File: src/rtl/mesh_feed_pkg.sv
// Shared encodings for the mesh edge feeder: control FSM states and the
// mode / edge selector values latched at stream start.
package mesh_feed_pkg;

    typedef enum logic [1:0] {
        IDLE = 2'd0,
        RUN  = 2'd1,
        FIN  = 2'd2
    } feed_state_e;

    localparam logic MODE_SYSTOLIC = 1'b0;
    localparam logic MODE_DIRECT   = 1'b1;

    localparam logic DIR_NORTH = 1'b0;
    localparam logic DIR_WEST  = 1'b1;

endpackage

File: src/rtl/mesh_edge_feeder_if.sv
// Load, control, configuration and edge-output bundle of the mesh edge feeder.
// master = the loader / controller side, slave = the feeder itself.
interface mesh_edge_feeder_if #(
    parameter int DW    = 32,
    parameter int LANES = 4,
    parameter int CFG_W = 64
);
    localparam int LW = (LANES > 1) ? $clog2(LANES) : 1;

    logic                  wr_valid;
    logic                  wr_ready;
    logic [LW-1:0]         wr_lane;
    logic [DW-1:0]         wr_data;
    logic                  start;
    logic                  mode;
    logic                  dir;
    logic                  cfg_valid;
    logic [CFG_W-1:0]      cfg_in;
    logic [CFG_W-1:0]      cfg_out;
    logic                  busy;
    logic                  done;
    logic [LANES-1:0]      west_valid;
    logic [LANES*DW-1:0]   west_data;
    logic [LANES-1:0]      north_valid;
    logic [LANES*DW-1:0]   north_data;

    modport master (
        output wr_valid, wr_lane, wr_data, start, mode, dir, cfg_valid, cfg_in,
        input  wr_ready, cfg_out, busy, done, west_valid, west_data, north_valid, north_data
    );

    modport slave (
        input  wr_valid, wr_lane, wr_data, start, mode, dir, cfg_valid, cfg_in,
        output wr_ready, cfg_out, busy, done, west_valid, west_data, north_valid, north_data
    );

endinterface

File: src/rtl/feeder_lane_fifo.sv
// Per-lane word buffer: DEPTH entries (power of two), wrapping pointers,
// fill counter one bit wider than the pointers. Head word is shown
// combinationally; pushes to a full buffer and pops of an empty one are ignored.
module feeder_lane_fifo #(
    parameter int DW    = 32,
    parameter int DEPTH = 4
) (
    input  logic                     clk,
    input  logic                     rst_n,
    input  logic                     push,
    input  logic [DW-1:0]            push_data,
    input  logic                     pop,
    output logic [DW-1:0]            head,
    output logic [$clog2(DEPTH):0]   count,
    output logic                     full,
    output logic                     empty
);
    localparam int AW = $clog2(DEPTH);
    localparam int CW = AW + 1;

    logic [DW-1:0] mem_q [DEPTH];
    logic [AW-1:0] wptr_q, wptr_d, rptr_q, rptr_d;
    logic [CW-1:0] cnt_q, cnt_d;
    logic          do_push_s, do_pop_s;

    // Qualify requests against the fill level, then advance pointers and count.
    always_comb begin
        do_push_s = push && (cnt_q != CW'(DEPTH));
        do_pop_s  = pop && (cnt_q != '0);
        if (do_push_s) wptr_d = wptr_q + AW'(1);
        else           wptr_d = wptr_q;
        if (do_pop_s)  rptr_d = rptr_q + AW'(1);
        else           rptr_d = rptr_q;
        case ({do_push_s, do_pop_s})
            2'b10:   cnt_d = cnt_q + CW'(1);
            2'b01:   cnt_d = cnt_q - CW'(1);
            default: cnt_d = cnt_q;
        endcase
    end

    // Pointer and fill-level registers.
    always_ff @(posedge clk or negedge rst_n) begin
        if (!rst_n) begin
            wptr_q <= '0;
            rptr_q <= '0;
            cnt_q  <= '0;
        end else begin
            wptr_q <= wptr_d;
            rptr_q <= rptr_d;
            cnt_q  <= cnt_d;
        end
    end

    // Storage array, cleared on reset so stale words can never resurface.
    always_ff @(posedge clk or negedge rst_n) begin
        if (!rst_n) begin
            for (int k = 0; k < DEPTH; k++) mem_q[k] <= '0;
        end else if (do_push_s) begin
            mem_q[wptr_q] <= push_data;
        end
    end

    assign head  = mem_q[rptr_q];
    assign count = cnt_q;
    assign full  = (cnt_q == CW'(DEPTH));
    assign empty = (cnt_q == '0);

endmodule

File: src/rtl/mesh_edge_feeder.sv
// Edge-injection block for the systolic mesh: buffers words per lane while
// idle, then streams them onto the west edge (skewed or direct) or the north
// edge (direct). Popped words pass one capture stage and one output register,
// so lane 0 data appears two edges after start is sampled. Also registers the
// configuration word forwarded to the mesh.
module mesh_edge_feeder #(
    parameter int DW        = 32,
    parameter int LANES     = 4,
    parameter int DEPTH     = 4,
    parameter int SKEW_STEP = 1,
    parameter int CFG_W     = 64
) (
    input  logic              clk,
    input  logic              reset,
    mesh_edge_feeder_if.slave bus
);
    import mesh_feed_pkg::*;

    localparam int TW = $clog2((LANES - 1) * SKEW_STEP + DEPTH + 1);
    localparam int CW = $clog2(DEPTH) + 1;
    localparam logic [TW-1:0] T_MAX = {TW{1'b1}};

    feed_state_e         state_q, state_d;
    logic [TW-1:0]       t_q, t_d;
    logic                mode_q, mode_d, dir_q, dir_d;
    logic                busy_q, busy_d, done_q, done_d;
    logic [LANES-1:0]    s1_valid_q, s1_valid_d;
    logic [LANES*DW-1:0] s1_data_q, s1_data_d;
    logic [LANES-1:0]    west_valid_q, west_valid_d, north_valid_q, north_valid_d;
    logic [LANES*DW-1:0] west_data_q, west_data_d, north_data_q, north_data_d;
    logic [CFG_W-1:0]    cfg_q, cfg_d;

    logic [LANES-1:0]    push_s, pop_s, full_s, empty_s;
    logic [DW-1:0]       head_s  [LANES];
    logic [CW-1:0]       count_s [LANES];
    logic                wr_ready_s, drained_s, west_sel_s;

    for (genvar g = 0; g < LANES; g++) begin : g_lane
        feeder_lane_fifo #(.DW(DW), .DEPTH(DEPTH)) u_fifo (
            .clk       (clk),
            .rst_n     (reset),
            .push      (push_s[g]),
            .push_data (bus.wr_data),
            .pop       (pop_s[g]),
            .head      (head_s[g]),
            .count     (count_s[g]),
            .full      (full_s[g]),
            .empty     (empty_s[g])
        );
    end

    // Write acceptance: only while idle, only to an existing lane with room.
    always_comb begin
        wr_ready_s = 1'b0;
        push_s     = '0;
        if (reset && (state_q == IDLE) && (32'(bus.wr_lane) < 32'(LANES))) begin
            wr_ready_s = !full_s[bus.wr_lane];
        end else begin
            wr_ready_s = 1'b0;
        end
        for (int i = 0; i < LANES; i++) begin
            push_s[i] = bus.wr_valid && wr_ready_s && (32'(bus.wr_lane) == 32'(i));
        end
    end

    // Pop scheduling: direct mode fires every lane from t=0, systolic mode
    // releases lane i once t reaches its skew; drained marks the final pop.
    always_comb begin
        pop_s     = '0;
        drained_s = 1'b1;
        for (int i = 0; i < LANES; i++) begin
            if ((state_q == RUN) && !empty_s[i]) begin
                pop_s[i] = (mode_q == MODE_DIRECT) || (32'(t_q) >= 32'(i * SKEW_STEP));
            end else begin
                pop_s[i] = 1'b0;
            end
            if (!empty_s[i] && !(pop_s[i] && (count_s[i] == CW'(1)))) drained_s = 1'b0;
            else                                                      drained_s = drained_s;
        end
    end

    // Control FSM next state, capture stage, edge routing and config capture.
    always_comb begin
        state_d = state_q;
        t_d     = t_q;
        mode_d  = mode_q;
        dir_d   = dir_q;
        case (state_q)
            IDLE: begin
                if (bus.start) begin
                    state_d = RUN;
                    t_d     = '0;
                    mode_d  = bus.mode;
                    dir_d   = bus.dir;
                end else begin
                    state_d = IDLE;
                end
            end
            RUN: begin
                if (t_q == T_MAX) t_d = t_q;
                else              t_d = t_q + TW'(1);
                if (drained_s) state_d = FIN;
                else           state_d = RUN;
            end
            FIN:     state_d = IDLE;
            default: state_d = IDLE;
        endcase
        busy_d = (state_d == RUN);
        done_d = (state_q == FIN);

        west_sel_s    = (mode_q == MODE_SYSTOLIC) || (dir_q == DIR_WEST);
        s1_valid_d    = pop_s;
        s1_data_d     = '0;
        west_valid_d  = '0;
        west_data_d   = '0;
        north_valid_d = '0;
        north_data_d  = '0;
        for (int i = 0; i < LANES; i++) begin
            if (pop_s[i]) s1_data_d[i*DW +: DW] = head_s[i];
            else          s1_data_d[i*DW +: DW] = '0;
            if (s1_valid_q[i] && west_sel_s) begin
                west_valid_d[i]          = 1'b1;
                west_data_d[i*DW +: DW]  = s1_data_q[i*DW +: DW];
            end else begin
                west_valid_d[i]          = 1'b0;
                west_data_d[i*DW +: DW]  = '0;
            end
            if (s1_valid_q[i] && !west_sel_s) begin
                north_valid_d[i]         = 1'b1;
                north_data_d[i*DW +: DW] = s1_data_q[i*DW +: DW];
            end else begin
                north_valid_d[i]         = 1'b0;
                north_data_d[i*DW +: DW] = '0;
            end
        end

        if (bus.cfg_valid) cfg_d = bus.cfg_in;
        else               cfg_d = cfg_q;
    end

    // All state and registered outputs; reset aborts any stream without a done pulse.
    always_ff @(posedge clk or negedge reset) begin
        if (!reset) begin
            state_q       <= IDLE;
            t_q           <= '0;
            mode_q        <= MODE_SYSTOLIC;
            dir_q         <= DIR_NORTH;
            busy_q        <= 1'b0;
            done_q        <= 1'b0;
            s1_valid_q    <= '0;
            s1_data_q     <= '0;
            west_valid_q  <= '0;
            west_data_q   <= '0;
            north_valid_q <= '0;
            north_data_q  <= '0;
            cfg_q         <= '0;
        end else begin
            state_q       <= state_d;
            t_q           <= t_d;
            mode_q        <= mode_d;
            dir_q         <= dir_d;
            busy_q        <= busy_d;
            done_q        <= done_d;
            s1_valid_q    <= s1_valid_d;
            s1_data_q     <= s1_data_d;
            west_valid_q  <= west_valid_d;
            west_data_q   <= west_data_d;
            north_valid_q <= north_valid_d;
            north_data_q  <= north_data_d;
            cfg_q         <= cfg_d;
        end
    end

    assign bus.wr_ready    = wr_ready_s;
    assign bus.cfg_out     = cfg_q;
    assign bus.busy        = busy_q;
    assign bus.done        = done_q;
    assign bus.west_valid  = west_valid_q;
    assign bus.west_data   = west_data_q;
    assign bus.north_valid = north_valid_q;
    assign bus.north_data  = north_data_q;

endmodule

File: src/flat_wrapper.sv
// flat-port wrapper written by rule: the top's interface ports become plain ports
module mesh_edge_feeder_flat import mesh_feed_pkg::*;
#(
    parameter int DW        = 32,
    parameter int LANES     = 4,
    parameter int DEPTH     = 4,
    parameter int SKEW_STEP = 1,
    parameter int CFG_W     = 64
)
  (clk, reset, bus_wr_valid, bus_wr_lane, bus_wr_data, bus_start, bus_mode, bus_dir, bus_cfg_valid, bus_cfg_in, bus_wr_ready, bus_cfg_out, bus_busy, bus_done, bus_west_valid, bus_west_data, bus_north_valid, bus_north_data);
  mesh_edge_feeder_if #(.DW(DW), .LANES(LANES), .CFG_W(CFG_W)) bus_i ();
  input  logic clk;
  input  logic reset;
  input wire logic [$bits(bus_i.wr_valid)-1:0] bus_wr_valid;
  input wire logic [$bits(bus_i.wr_lane)-1:0] bus_wr_lane;
  input wire logic [$bits(bus_i.wr_data)-1:0] bus_wr_data;
  input wire logic [$bits(bus_i.start)-1:0] bus_start;
  input wire logic [$bits(bus_i.mode)-1:0] bus_mode;
  input wire logic [$bits(bus_i.dir)-1:0] bus_dir;
  input wire logic [$bits(bus_i.cfg_valid)-1:0] bus_cfg_valid;
  input wire logic [$bits(bus_i.cfg_in)-1:0] bus_cfg_in;
  output wire logic [$bits(bus_i.wr_ready)-1:0] bus_wr_ready;
  output wire logic [$bits(bus_i.cfg_out)-1:0] bus_cfg_out;
  output wire logic [$bits(bus_i.busy)-1:0] bus_busy;
  output wire logic [$bits(bus_i.done)-1:0] bus_done;
  output wire logic [$bits(bus_i.west_valid)-1:0] bus_west_valid;
  output wire logic [$bits(bus_i.west_data)-1:0] bus_west_data;
  output wire logic [$bits(bus_i.north_valid)-1:0] bus_north_valid;
  output wire logic [$bits(bus_i.north_data)-1:0] bus_north_data;
  assign bus_i.wr_valid = bus_wr_valid;
  assign bus_i.wr_lane = bus_wr_lane;
  assign bus_i.wr_data = bus_wr_data;
  assign bus_i.start = bus_start;
  assign bus_i.mode = bus_mode;
  assign bus_i.dir = bus_dir;
  assign bus_i.cfg_valid = bus_cfg_valid;
  assign bus_i.cfg_in = bus_cfg_in;
  assign bus_wr_ready = bus_i.wr_ready;
  assign bus_cfg_out = bus_i.cfg_out;
  assign bus_busy = bus_i.busy;
  assign bus_done = bus_i.done;
  assign bus_west_valid = bus_i.west_valid;
  assign bus_west_data = bus_i.west_data;
  assign bus_north_valid = bus_i.north_valid;
  assign bus_north_data = bus_i.north_data;
  mesh_edge_feeder #(.DW(DW), .LANES(LANES), .DEPTH(DEPTH), .SKEW_STEP(SKEW_STEP), .CFG_W(CFG_W)) u_core (.clk(clk), .reset(reset), .bus(bus_i));
endmodule
File: config.mk
export PLATFORM = asap7
export DESIGN_NAME = mesh_edge_feeder_flat
export DESIGN_NICKNAME = d
export VERILOG_FILES = /design/src/rtl/mesh_feed_pkg.sv /design/src/rtl/mesh_edge_feeder_if.sv /design/src/rtl/feeder_lane_fifo.sv /design/src/rtl/mesh_edge_feeder.sv /design/src/flat_wrapper.sv
export SDC_FILE = /design/constraint.sdc
export NUM_CORES = 1
export LEC_CHECK = 0
export ABC_AREA = 1
export BUFFER_PORTS_ARGS = -buffer_cell BUFx4_ASAP7_75t_R
export CORE_ASPECT_RATIO = 1.1
export CORE_UTILIZATION = 60
export CORNER = WC
export DETAILED_ROUTE_END_ITERATION = 8
export PLACE_DENSITY_LB_ADDON = 0.3
export SLEW_MARGIN = 20
export SYNTH_ARGS = -nofsm -noshare
export SYNTH_HDL_FRONTEND = slang
export SYNTH_SLANG_ARGS = --single-unit
File: constraint.sdc
# times in ps, capacitances in fF
create_clock -name clk -period 645 [get_ports clk]
set_input_delay 96.75 -clock clk [delete_from_list [all_inputs] [get_ports clk]]
set_output_delay 96.75 -clock clk [all_outputs]
set_load 3 [all_outputs]
After elaboration in Yosys (flattened, before gate mapping)
Index checks and enable logic that the tools add are counted.
{"block": "word_totals", "n_memories": 0, "latchBits": 0, "reg_bits": 1009, "rom_bits": 0, "wordCells": 246, "mem_bits_rw": 0, "out_inout_bits": 331}
{"block": "op_classes", "order_cmp": 16, "reduce_logical": 69, "eq_ne": 29, "n_mux": 65, "n_bitwise": 9, "div": 0, "multipliers": 0, "shift": 0, "add_sub_neg": 17}
{"op": "32-bit two-way mux", "n": 24}
{"op": "128-bit bitwise mux", "n": 4}
{"op": "32-bit binary-select mux with 2-bit select", "n": 4}
{"op": "32-bit demux with 2-bit select", "n": 4}
{"op": "1-bit logical AND", "n": 38}
{"op": "3-bit case mux with 2 select lines", "n": 5}
{"op": "3-bit >= comparator (second input constant)", "n": 8}
{"op": "2-bit NOT with 3-bit output", "n": 8}
{"op": "1-bit two-way mux", "n": 19}
{"op": "2-bit by 1-bit adder with 2-bit output (second input constant)", "n": 8}
{"op": "3-bit by 1-bit adder with 3-bit output (second input constant)", "n": 5}
{"op": "3-bit == test (second input constant)", "n": 5}
{"op": "2-bit by 1-bit == test with 1-bit output (second input constant)", "n": 7}
{"op": "2-bit == test (second input constant)", "n": 7}
{"op": "3-bit by 1-bit == test with 1-bit output (second input constant)", "n": 4}
{"op": "3-bit logical NOT", "n": 4}
{"op": "3-bit by 1-bit less-than comparator with 1-bit output (second input constant)", "n": 4}
{"op": "3-bit != test (second input constant)", "n": 4}
{"op": "3-bit nonzero test", "n": 4}
{"op": "3-bit by 1-bit subtractor with 3-bit output (second input constant)", "n": 4}
{"op": "1-bit logical NOT", "n": 10}
{"op": "2-bit nonzero test", "n": 5}
{"op": "3-bit by 2-bit >= comparator with 1-bit output (second input constant)", "n": 2}
{"op": "3-bit two-way mux", "n": 2}
{"op": "other kinds (11)", "n": 16}

Longest topological paths before layout
Gate-level depths: netlist of run 1.
{"block": "depth", "depth_word": 14, "mapped_depth": 10}

Cells and area by module
Synthesis of run 1 repeated with hierarchy kept, for this count alone.
{"block": "hier_totals", "cells_unflattened": 4348, "hier_area_um2": 667.137}
{"module": "feeder_lane_fifo at u_core.g_lane[0].u_fifo ...", "instances": 3, "seq_area_each_um2": 51.176, "cells_each": 676, "area_each_um2": 100.150}
{"module": "mesh_edge_feeder", "instances": 1, "seq_area_each_um2": 177.409, "cells_each": 1600, "area_each_um2": 257.818}
{"module": "feeder_lane_fifo at u_core.g_lane[3].u_fifo", "instances": 1, "seq_area_each_um2": 51.176, "cells_each": 720, "area_each_um2": 108.869}

Least setup slack after synthesis of run 1
OpenSTA, ideal clock, no wires.
{"block": "synth_path", "kind": "register to register", "from": "register u_core.state_q[0]", "to": "register u_core.s1_data_q[41]", "slack_ps": 140.2, "period_less_slack_ps": 504.8, "arrival_ps": 470.7, "stages_incl_launch_ff": 10, "required_ps": 610.9, "path_cell_list": "DFFASRHQNx1 > INVx2 > NAND2x1 > INVx1 > OAI21x1 > AO21x1 > BUFx3 > INVx1 > BUFx2 > OA21x2"}
{"block": "synth_via", "elab_chain_len": 4}
{"item": "from (decl)", "line": "mesh_edge_feeder.sv:23", "rtl": "feed_state_e state_q, state_d;"}
{"item": "from (signal assigned)", "line": "mesh_edge_feeder.sv:158", "rtl": "state_q <= state_d;"}
{"item": "2-bit by 1-bit == test with 1-bit output", "line": "mesh_edge_feeder.sv:72", "rtl": "if ((state_q == RUN) && !empty_s[i]) begin"}
{"item": "1-bit logical AND", "line": "mesh_edge_feeder.sv:72"}
{"item": "1-bit two-way mux", "line": "mesh_edge_feeder.sv:72"}
{"item": "32-bit two-way mux", "line": "mesh_edge_feeder.sv:119", "rtl": "if (pop_s[i]) s1_data_d[i*DW +: DW] = head_s[i];"}
{"item": "net u_core.s1_data_d[41]", "line": "mesh_edge_feeder.sv:28", "rtl": "logic [LANES*DW-1:0] s1_data_q, s1_data_d;"}
{"item": "to (signal assigned)", "line": "mesh_edge_feeder.sv:165", "rtl": "s1_data_q <= s1_data_d;"}
{"item": "to (decl)", "line": "mesh_edge_feeder.sv:28"}
The timed path passes the listed nets, and every way through them passes these cells.
A chain may end at the register's enable or synchronous reset.

Worst setup path after layout of run 1
{"block": "layout_path", "from": "register u_core.g_lane[2].u_fifo.cnt_q[1]", "to": "register u_core.g_lane[0].u_fifo.mem_q[26] (netlist name)"}
{"block": "layout_via", "elab_chain_len": 8}
{"item": "from (decl)", "line": "feeder_lane_fifo.sv:23", "rtl": "logic [CW-1:0] cnt_q, cnt_d;"}
{"item": "from (signal assigned)", "line": "feeder_lane_fifo.sv:50", "rtl": "cnt_q <= cnt_d;"}
{"item": "3-bit == test", "line": "feeder_lane_fifo.sv:65", "rtl": "assign full = (cnt_q == CW'(DEPTH));"}
{"item": "1-bit binary-select mux with 2-bit select", "line": "mesh_edge_feeder.sv:57", "rtl": "wr_ready_s = !full_s[bus.wr_lane];"}
{"item": "1-bit two-way mux (not written as such)", "line": "mesh_edge_feeder.sv:57"}
{"item": "1-bit logical NOT", "line": "mesh_edge_feeder.sv:57"}
{"item": "1-bit two-way mux", "line": "mesh_edge_feeder.sv:56", "rtl": "if (reset && (state_q == IDLE) && (32'(bus.wr_lane) < 32'(LANES))) begin"}
{"item": "1-bit logical AND (2 in a row)", "line": "mesh_edge_feeder.sv:62", "rtl": "push_s[i] = bus.wr_valid && wr_ready_s && (32'(bus.wr_lane) == 32'(i));"}
{"item": "1-bit logical AND", "line": "feeder_lane_fifo.sv:28", "rtl": "do_push_s = push && (cnt_q != CW'(DEPTH));"}
{"item": "to (signal, indexed assignment)", "line": "feeder_lane_fifo.sv:59", "rtl": "mem_q[wptr_q] <= push_data;"}
{"item": "to (decl)", "line": "feeder_lane_fifo.sv:21", "rtl": "logic [DW-1:0] mem_q [DEPTH];"}
Every way passes these cells. The select of a mux whose other input is x is not followed.

==> results of run 1 <==
==> power breakdown <==
part	internal, mW	switching (mW)
combinational	1.02	1.44
sequential	1.58	0.140
clock	0.516	0.492
==> worst max path at each step <==
stage	start	endpoint	slack, ps	depth (start not counted)
6_report	u_core.g_lane[2].u_fifo.count[1]	u_core.g_lane[0].u_fifo.mem_q[26]	48	10
5_1_grt	u_core.g_lane[2].u_fifo.count[1]	u_core.g_lane[0].u_fifo.mem_q[81]	43	10
4_1_cts	u_core.g_lane[2].u_fifo.count[0]	bus_wr_ready	7	6
3_5_place_dp	reset	u_core.g_lane[2].u_fifo.mem_q[106]	103	9
3_3_place_gp	reset	u_core.g_lane[1].u_fifo.mem_q[113]	112	9
2_1_floorplan	u_core.state_q[0]	u_core.s1_data_q[41]	140	9
==> stage by stage <==
step / utilization, % / setup slack [ps] / cells
3_5_place_dp: 68.1 / 103 / 6215
3_3_place_gp: 68.1 / 112 / 6211
5_1_grt: 70.9 / 43.0 / 6424
4_1_cts: 70.5 / 6.76 / 6387
2_1_floorplan: - / 140 / 5652
6_report: 70.9 / 47.5 / 6424
==> registers in the layout (all words and copies together), names as in the netlist, 2 cells and up <==
signal / flops
u_core.bus.west_valid: 4
u_core.g_lane.u_fifo.mem_q: 512
u_core.bus.north_data: 128
u_core.bus.west_data: 128
u_core.g_lane.u_fifo.rptr_q: 8
u_core.s1_data_q: 128
u_core.t_q: 3
u_core.state_q: 2
u_core.bus.cfg_out: 64
u_core.g_lane.u_fifo.count: 12
u_core.g_lane.u_fifo.wptr_q: 8
u_core.s1_valid_q: 4
u_core.bus.north_valid: 4
==> worst reg2reg max path, stage delays in order (launching register included) <==
cell         delay [ps]
DFFASRHQNx1         111
NAND2x1              27
INVx1                36
NAND3x1              27
NAND2x2              31
NOR2x2               23
BUFx2                62
NAND3x2              46
BUFx6f               78
OAI21x1              88
OAI21x1              20
==> cell families after synthesis <==
family,share of synthesized area (%)
DFF,55.0
buffers and inverters,10.6
AOI/OAI and AO/OA,27.6
xor gates and xnor gates,0.554
and+or+nand+nor,6.25
other,0.00629
==> routing by layer <==
layer / share of wire (%) / global-route usage [%] / vias to the layer above
M1: - / - / 16312
M7: 0 / 0 / -
M3: 53 / 29.7 / 3519
M2: 30 / 31.7 / 25508
M4: 14 / 3.40 / 384
M6: 0.067 / 0 / 0
M5: 2.2 / 1.83 / 8
==> final cells by class <==
cell class / count / area share [%]
flip-flops and latches: 1008 / 47.0
multi-input cells: 2234 / 29.4
repair buffers: 686 / 8.47
inverters: 1067 / 5.85
tie cells: 1008 / 5.43
clock buffers: 74 / 2.43
well taps: 328 / 1.18
clock inverters: 19 / 0.230
==> cell usage in the layout (no fill, tap or decap), types with 22 or more instances in the layout <==
master,n
OAI21x1,1038
INVx1,1013
DFFASRHQNx1,1008
TIEHIx1,1008
OA21x2,482
BUFx4,433
AO21x1,186
BUFx2,161
AND2x2,159
AND3x1,132
NOR2x1,98
INVx2,51
BUFx16f,51
NAND2x1,35
BUFx5,35
BUFx6f,26
AOI21x1,22
BUFx3,22
==> repair_timing <==
action                                  in CTS  in global routing
hold buffers                                79                 22
endpoints found under the hold margin       80                 22
setup buffers                                0                  5
resized for setup                            0                  0
endpoints found under the setup margin       0                  1
==> reports/qor.csv, run 1 <==
stage,metric,value,unit
run_status,status,finished clean,
routing,M3 routed WL,7.88,mm
routing,post-route M2 wirelength,4.48,mm
global_routing,global route overflow,0,
floorplan,die area,1300,um^2
setup_path,WP buf/inv,3,
final_layout,Fillers,5613,
sta,Max Freq,1670,MHz
clock_tree,worst skew pair latency,157,ps
sta,Worst slew margin,19.3,%
setup_path,Crit path top cell by count,OAI21x1,
power_and_ir_drop,Final Power,5.19,mW
final_layout,Storage cell area,382,um^2
synthesis,"top cells by count, synth","INVx1 (1,063), OAI21x1 (1,038), DFFASRHQNx1 (1,008)",
floorplan,Core Area,1150,um^2
synthesis,"top cells by area, synth","DFFASRHQNx1 (55%), OAI21x1 (17%), OA21x2 (7.1%)",
routing,Routed WL,14.8,mm
floorplan,Starting Density,60.6,%
sta,Setup Skew,20.0,ps
synthesis,synthesized area per cell,0.150,um^2
synthesis,most used flip-flop cell after synthesis,DFFASRHQNx1,
synthesis,Synth top area share,55.0,%
synthesis,Netlist cell types,28,
sta,worst hold slack,12.3,ps
sta,RSZ-0062 raised after global routing,false,
routing,wire per inst,2.31,um
routing,M4 wire length,2.15,mm
setup_path,Worst path max stage delay,111,ps
clock_tree,Clock Path Buffers,3,
global_routing,first-pass GRT wire length,22.8,mm
sta,# setup viols final,0,
synthesis,top cell type by total area after synthesis,DFFASRHQNx1,
synthesis,Yosys reg bits,1008,
setup_path,Crit Path Class,register to register,
final_layout,multi-input gate area in the final layout,239,um^2
placement,GP Congestion,0.569,
setup_path,FF-to-FF End,u_core.g_lane[0].u_fifo.mem_q[26],
routing,total number of vias,45731,
sta,Tcrit/Tclk final,92.6,%
final_layout,Finished Cell Area,813,um^2
sta,min cycle time layout,597,ps
routing,Pre-antenna DRT Iters,4,
routing,Via-to-Cell Ratio,7.12,
global_routing,pin count of the biggest net entering global routing,89,
setup_path,Critical Path End Type,register,
routing,initial DRC count,1118,
setup_path,Crit path max-delay family,buffers and inverters,
floorplan,chip width,34.4,um
setup_path,largest fanout on the critical path,55,
placement,Post-DP HPWL,9.67,mm
setup_path,Register-to-Register Path Depth,10,
sta,setup TNS,0,ps
min_path,hold endpoint,u_core.bus.cfg_out[23],
synthesis,Synth Cell Area,695,um^2
floorplan,die height,37.7,um
floorplan,num rows,131,
synthesis,synthesized instance count,4645,
sta,pins over their slew limit,0,
power_and_ir_drop,VDD IR max,4200,uV
power_and_ir_drop,power per cell area,6390,nW/um^2
setup_path,Crit path arrival time,702,ps
min_path,Worst Hold Class,input pin to register,
synthesis,ys async rst share,100,%
clock_tree,total CTS buffers,52,
synthesis,Ys Warns,1,
clock_tree,# clock sinks,1008,
setup_path,"setup slack, reg-to-reg",48,ps
clock_tree,CTS tree,done,
setup_path,cells along the critical path,NAND2x1 > INVx1 > NAND3x1 > NAND2x2 > NOR2x2 > BUFx2 > NAND3x2 > BUFx6f > OAI21x1 > OAI21x1,
setup_path,Worst setup SP type,register,
clock_tree,CTS root buf,BUFx8,
sta,worst slew pin tran,258,ps
placement,placed inst area,781,um^2
flow_run,max cap viols,0,
final_layout,fraction of layout cells with a size suffix above 1,24.8,%
routing,DRC,0,
clock_tree,clk slew on worst S/H paths,26,ps
setup_path,"Req. time, crit path",750,ps
final_layout,Area Growth Syn to Fin,16.9,%
sta,Final Hold Vio Count,0,
final_layout,Final nets,6162,
clock_tree,H-tree levels,2,
min_path,Hold Path Depth,3,
synthesis,register area share after synthesis,55.0,%
setup_path,worst r2r src,u_core.g_lane[2].u_fifo.count[1],
placement,count of port buffers added during placement,435,
floorplan,I/O pin count,436,
routing,Post-DRT Antenna Nets,0,
min_path,hold_sp,bus_cfg_in[23],
global_routing,vias in the first global route,40837,
setup_path,slowest cell on the critical path,DFFASRHQNx1,
final_layout,n_diodes,0,
global_routing,GRT Total Usage,13.6,%
power_and_ir_drop,Static Leak,8550,nW
synthesis,"count leader, synth",INVx1,
Note: power is estimated with default switching activity, not from simulation.
==> inputs of run 2 (changes only) <==
--- a/config.mk
+++ b/config.mk
@@ -5,7 +5,6 @@
 export SDC_FILE = /design/constraint.sdc
 export NUM_CORES = 1
 export LEC_CHECK = 0
-export ABC_AREA = 1
 export BUFFER_PORTS_ARGS = -buffer_cell BUFx4_ASAP7_75t_R
 export CORE_ASPECT_RATIO = 1.1
 export CORE_UTILIZATION = 60
==> run 2 against run 1 <==
Compared with the run above: first-iteration DRC count rose by 24%; register-to-register slack got worse by 10 ps; clock skew fell by 1.2 ps; die area fell by 5.1%; fmax fell by 1.7%; total power fell by 1.8%; sequential share of layout area rose by 2.3 points; cell count fell by 4.4%; sequential power rose by 17%; via count fell by 3.3%; largest power group unchanged; highest routed layer is now M5.
==> reports/qor.csv, run 2 <==
stage,metric,value,unit,change
global_routing,pin count of the biggest net entering global routing,106,,+19%
flow_run,max cap viols,0,,unchanged
synthesis,most used flip-flop cell after synthesis,DFFASRHQNx1,,
clock_tree,# clock sinks,1008,,unchanged
routing,Pre-antenna DRT Iters,4,,unchanged
routing,M3 routed WL,7.54,mm,-4.2%
placement,placed inst area,739,um^2,-5.4%
power_and_ir_drop,power per cell area,6580,nW/um^2,+3.1%
clock_tree,Clock Path Buffers,3,,unchanged
final_layout,Finished Cell Area,774,um^2,-4.7%
routing,initial DRC count,1391,,+24%
min_path,hold endpoint,u_core.bus.cfg_out[51],,
sta,RSZ-0062 raised after global routing,false,,
global_routing,first-pass GRT wire length,21.3,mm,-6.5%
sta,min cycle time layout,608,ps,+10.3 ps
routing,Routed WL,14.1,mm,-5.0%
final_layout,n_diodes,0,,unchanged
global_routing,GRT Total Usage,13.4,%,-0.24 points
synthesis,Netlist cell types,29,,+3.6%
routing,total number of vias,44216,,-3.3%
setup_path,Worst setup SP type,register,,
synthesis,Ys Warns,1,,unchanged
min_path,hold_sp,bus_cfg_in[51],,
floorplan,Core Area,1090,um^2,-4.9%
power_and_ir_drop,Final Power,5.09,mW,-1.8%
clock_tree,H-tree levels,2,,unchanged
setup_path,Register-to-Register Path Depth,6,,-4
synthesis,"top cells by count, synth","DFFASRHQNx1 (1,008), INVx1 (819), NOR2x1 (460)",,
final_layout,Fillers,5188,,-7.6%
final_layout,"commonest cells after routing, fill and taps aside","DFFASRHQNx1 (1,008), TIEHIx1 (1,008), INVx1 (818)",,
clock_tree,worst skew pair latency,155,ps,-2 ps
sta,pins over their slew limit,0,,unchanged
synthesis,Synth Cell Area,658,um^2,-5.4%
final_layout,fraction of layout cells with a size suffix above 1,23.6,%,-1.2 points
routing,topmost layer with routed signal wires,M5,,
placement,count of port buffers added during placement,435,,unchanged
synthesis,Yosys reg bits,1008,,unchanged
floorplan,num rows,128,,-2.3%
routing,Post-DRT Antenna Nets,0,,unchanged
sta,Setup Skew,18.9,ps,-1.17 ps
floorplan,die area,1230,um^2,-5.1%
min_path,Worst Hold Class,input pin to register,,
synthesis,synthesized instance count,4401,,-5.3%
power_and_ir_drop,VDD IR max,4520,uV,+7.6%
power_and_ir_drop,Static Leak,7640,nW,-11%
setup_path,Crit path arrival time,721,ps,+19 ps
global_routing,vias in the first global route,39146,,-4.1%
clock_tree,CTS tree,done,,
floorplan,Starting Density,60.3,%,-0.32 points
placement,Post-DP HPWL,9.18,mm,-5.0%
synthesis,"top cells by area, synth","DFFASRHQNx1 (58%), NOR2x1 (6.1%), AO21x1 (5.7%)",,
sta,worst hold slack,12.2,ps,-0.138 ps
setup_path,worst r2r src,u_core.g_lane[2].u_fifo.count[1],,
sta,Tcrit/Tclk final,94.2,%,+1.6 points
final_layout,max reg flops,512,,unchanged
clock_tree,total CTS buffers,53,,+1.9%
routing,DRC,0,,unchanged
clock_tree,clk slew on worst S/H paths,25,ps,about the same
synthesis,Synth top area share,58.1,%,+3.1 points
setup_path,FF-to-FF End,u_core.g_lane[0].u_fifo.wptr_q[1],,
sta,Worst slew margin,16.8,%,-2.5 points
synthesis,top cell type by total area after synthesis,DFFASRHQNx1,,
placement,placed cell count,5913,,-4.9%
setup_path,Crit Path Class,register to register,,
final_layout,Biggest register,u_core.g_lane.u_fifo.mem_q,,
final_layout,Storage cell area,382,um^2,unchanged
routing,post-route M2 wirelength,4.18,mm,-6.7%
placement,GP Congestion,0.568,,-0.26%
setup_path,Critical Path End Type,register,,
sta,# setup viols final,0,,unchanged
setup_path,"setup slack, reg-to-reg",37,ps,-10 ps
synthesis,"count leader, synth",DFFASRHQNx1,,
sta,worst slew pin tran,266,ps,+7.94 ps
clock_tree,CTS root buf,BUFx8,,
synthesis,ys async rst share,100,%,unchanged
routing,wire per inst,2.30,um,-0.56%
min_path,Hold Path Depth,3,,unchanged
sta,Final Hold Vio Count,0,,unchanged
floorplan,die height,36.7,um,-2.6%
run_status,status,finished clean,,
final_layout,Area Growth Syn to Fin,17.7,%,
floorplan,chip width,33.6,um,-2.6%
setup_path,largest fanout on the critical path,21,,-62%
routing,Via-to-Cell Ratio,7.20,,+1.2%
final_layout,Final nets,5882,,-4.5%
floorplan,I/O pin count,436,,unchanged
routing,M4 wire length,2.05,mm,-4.7%
sta,Max Freq,1650,MHz,-1.7%
synthesis,register area share after synthesis,58.1,%,+3.1 points
final_layout,non-filler instance count after layout,6140,,-4.4%
synthesis,synthesized area per cell,0.149,um^2,-0.15%
sta,setup TNS,0,ps,unchanged
global_routing,global route overflow,0,,unchanged
setup_path,"Req. time, crit path",759,ps,+9 ps
final_layout,multi-input gate area in the final layout,213,um^2,-11%
run 2: metal layers:
layer | vias up | global-route usage, %
M5 | 0 | 1.98
M3 | 3754 | 29.3
M2 | 24250 | 31.3
M7 | - | 0
M1 | 15826 | -
M4 | 386 | 2.87
M6 | 0 | 0
run 2: logic make-up after synthesis:
group | share of synthesized area (%)
simple gates | 16.6
other cells | 0.00665
flops | 58.1
xor+xnor | 0.512
buf+inv | 9.46
compound gates | 15.3
run 2: critical path, stage by stage (launching register included):
cell	delay (ps)
DFFASRHQNx1	112
INVx1	51
OR5x1	62
AND5x1	127
BUFx2	104
AND3x1	63
XNOR2x2	41
run 2: stage by stage:
stage,worst slack (ps),util (%)
floorplan,133,-
global placement,46.4,67.8
detailed placement,38.4,67.8
CTS,16.9,70.3
global route,16.0,71.0
finish,37.3,71.0
run 2: where the power goes:
group | total [mW] | internal, mW | switching [mW]
Sequential | 2.02 | 1.76 | 0.259
Clock | 1.03 | 0.537 | 0.492
Combinational | 2.04 | 0.953 | 1.09
run 2: worst max path at each step:
stage                                           from                            endpoint  slack (ps)
floorplan           u_core.g_lane[2].u_fifo.count[0]  u_core.g_lane[1].u_fifo.mem_q[100]         133
CTS                                u_core.state_q[1]                        bus_wr_ready          17
finish              u_core.g_lane[2].u_fifo.count[1]   u_core.g_lane[0].u_fifo.wptr_q[1]          37
detailed placement                    bus_wr_lane[1]   u_core.g_lane[0].u_fifo.wptr_q[1]          38
global placement                      bus_wr_lane[1]  u_core.g_lane[0].u_fifo.mem_q[117]          46
global route        u_core.g_lane[3].u_fifo.count[0]                        bus_wr_ready          16
run 2: what timing repair did:
action,4_1_cts,5_1_grt
setup buffers,0,2
hold endpoints to repair,91,42
hold buffers,72,42
gates resized for setup,0,0
setup endpoints to repair,0,1
run 2: final cells by class:
class	instances	area share (%)
clock buffers	78	2.67
clock inverters	19	0.220
inverters	819	4.63
multi-input cells	2219	27.5
flip-flops and latches	1008	49.4
well taps	321	1.21
tie cells	1008	5.70
repair buffers	668	8.67
==> inputs of run 3 (changes only) <==
==> constraint.sdc (replaced) <==
# times in ps, capacitances in fF
create_clock -name clk -period 660 [get_ports clk]
set_input_delay 0 -clock clk [delete_from_list [all_inputs] [get_ports clk]]
set_output_delay 0 -clock clk [all_outputs]
set_load 3 [all_outputs]
==> run 3 against run 2 <==
Compared with the run above: die area did not move; wire length rose by 16%; critical path depth did not move; sequential share of layout area fell by 1.9 points; register-to-register slack got worse by 10 ps; via count rose by 7.7%; clock-buffer cell count fell by 10; cell count rose by 6.7%; first-iteration DRC count rose by 7.0%; non-clock buffer count rose by 411; largest cell class unchanged; largest power group unchanged; highest routed layer is now M7.
==> reports/qor.csv, run 3 (same netlist as run 2, synthesis figures left out) <==
stage,metric,value,unit,change
final_layout,Final nets,6293,,+7.0%
clock_tree,H-tree levels,2,,unchanged
setup_path,Critical Path End Type,register,,
clock_tree,Clock Path Buffers,3,,unchanged
sta,Final Hold Vio Count,0,,unchanged
global_routing,GRT Total Usage,15.5,%,+2.1 points
sta,min cycle time layout,633,ps,+25.0 ps
setup_path,Crit Path Class,register to register,,
routing,initial DRC count,1488,,+7.0%
final_layout,Area Growth Syn to Fin,22.5,%,
clock_tree,# clock sinks,1008,,unchanged
run_status,status,finished clean,,
routing,Routed WL,16.4,mm,+16%
setup_path,FF-to-FF End,u_core.g_lane[0].u_fifo.mem_q[13],,
power_and_ir_drop,Static Leak,8070,nW,+5.6%
floorplan,die area,1230,um^2,unchanged
floorplan,num rows,128,,unchanged
global_routing,first-pass GRT wire length,24.1,mm,+13%
setup_path,largest fanout on the critical path,57,,+170%
sta,setup TNS,0,ps,unchanged
setup_path,"setup slack, reg-to-reg",27,ps,-10 ps
placement,Post-DP HPWL,9.20,mm,+0.27%
sta,Max Freq,1580,MHz,-4.0%
sta,# setup viols final,0,,unchanged
setup_path,worst setup path startpoint,u_core.g_lane[2].u_fifo.count[0],,
sta,Tcrit/Tclk final,95.9,%,+1.7 points
sta,RSZ-0062 raised after global routing,false,,
flow_run,max cap viols,0,,unchanged
clock_tree,clk slew on worst S/H paths,26,ps,about the same
global_routing,global route overflow,0,,unchanged
final_layout,fraction of layout cells with a size suffix above 1,28.7,%,+5.0 points
floorplan,chip width,33.6,um,unchanged
routing,Via-to-Cell Ratio,7.27,,+0.97%
power_and_ir_drop,power per cell area,6300,nW/um^2,-4.3%
routing,DRC,0,,unchanged
sta,pins over their slew limit,0,,unchanged
power_and_ir_drop,Final Power,5.07,mW,-0.39%
routing,wire per inst,2.51,um,+9.1%
sta,Setup Skew,18.5,ps,-0.378 ps
routing,Pre-antenna DRT Iters,5,,+1
setup_path,Crit path arrival time,748,ps,+27 ps
floorplan,I/O pin count,436,,unchanged
placement,GP Congestion,0.568,,+0.12%
final_layout,non-filler instance count after layout,6551,,+6.7%
global_routing,pin count of the biggest net entering global routing,102,,-3.8%
floorplan,die height,36.7,um,unchanged
placement,count of port buffers added during placement,435,,unchanged
final_layout,max reg flops,512,,unchanged
final_layout,Biggest register,u_core.g_lane.u_fifo.mem_q,,
min_path,Worst Hold Class,input pin to register,,
min_path,Hold Path Depth,4,,+1
routing,total number of vias,47635,,+7.7%
placement,placed cell count,5913,,unchanged
clock_tree,worst skew pair latency,157,ps,+2 ps
setup_path,worst r2r src,u_core.g_lane[2].u_fifo.count[0],,
floorplan,Starting Density,60.3,%,unchanged
sta,worst slew pin tran,247,ps,-19.0 ps
setup_path,Register-to-Register Path Depth,6,,unchanged
clock_tree,CTS root buf,BUFx8,,
setup_path,"Req. time, crit path",775,ps,+17 ps
power_and_ir_drop,VDD IR max,3590,uV,-21%
clock_tree,CTS tree,done,,
clock_tree,total CTS buffers,53,,unchanged
final_layout,n_diodes,0,,unchanged
routing,Post-DRT Antenna Nets,0,,unchanged
floorplan,Core Area,1090,um^2,unchanged
sta,Worst slew margin,22.8,%,+5.9 points
setup_path,worst setup path end,u_core.g_lane[0].u_fifo.mem_q[13],,
setup_path,Worst setup SP type,register,,
final_layout,"commonest cells after routing, fill and taps aside","DFFASRHQNx1 (1,008), TIEHIx1 (1,008), INVx1 (818)",,
global_routing,vias in the first global route,42579,,+8.8%
[run 3: changes by cell type in the layout (fill, tap and decap cells not counted), sizes merged]
| cell | before | now |
|---|---|---|
| INV | 838 | 847 |
| BUF | 746 | 1147 |
| CKINVDC | 0 | 1 |
[run 3: worst max-delay path: stages (launching register included)]
cell	delay [ps]
DFFASRHQNx1	122
INVx1	51
OR5x1	59
AND5x1	120
BUFx5	104
AND4x1	72
AO21x1	30
[run 3: per-layer routing]
layer	global-route usage (%)	wire length, um	up-vias
M7	0.0269	3	-
M6	0	9	2
M5	4.07	657	12
M4	4.18	2580	555
M3	34.0	8750	4432
M2	33.8	4420	25986
M1	-	-	16648
[run 3: cell type report]
class	instances	area, um^2
tie	1008	44.1
multi-input combinational	2219	213
clock buffer	68	18.9
inverter	819	35.8
clock inverter	29	3.00
fill	5007	285
sequential	1008	382
timing repair buffer	1079	98.9
tap	321	9.36
[run 3: timing repair]
item                                   CTS  global route
endpoints found under the hold margin  812            27
setup buffers                            0             0
hold buffers                           512             3
[run 3: report_power, final]
| part | internal, mW | switching, mW |
|---|---|---|
| clock | 0.494 | 0.501 |
| combinational | 0.992 | 1.10 |
| sequential | 1.72 | 0.261 |
| total | 3.20 | 1.86 |
[run 3: worst min path at each step]
stage                                               endpoint             from  slack [ps]
after floorplan                        u_core.bus.cfg_out[0]            reset         -28
after global placement              u_core.bus.west_data[69]            reset          15
after detailed placement            u_core.bus.west_data[69]            reset          15
after CTS                 u_core.g_lane[3].u_fifo.mem_q[112]  bus_wr_data[16]        0.09
after global routing       u_core.g_lane[3].u_fifo.mem_q[80]  bus_wr_data[16]         0.5
final                      u_core.g_lane[3].u_fifo.mem_q[55]  bus_wr_data[23]           6
[run 3: metrics by stage]
step                      util (%)  worst slack (ps)  hold WS, ps  cell area (um^2)
after CTS                     73.2              47.6       0.0923               798
after global routing          73.9              26.3        0.535               805
after detailed placement      67.8              63.7         15.3               738
final                         73.9              27.2         6.23               805
after global placement        67.7              73.3         15.1               738
after floorplan                  -               148        -28.2               702
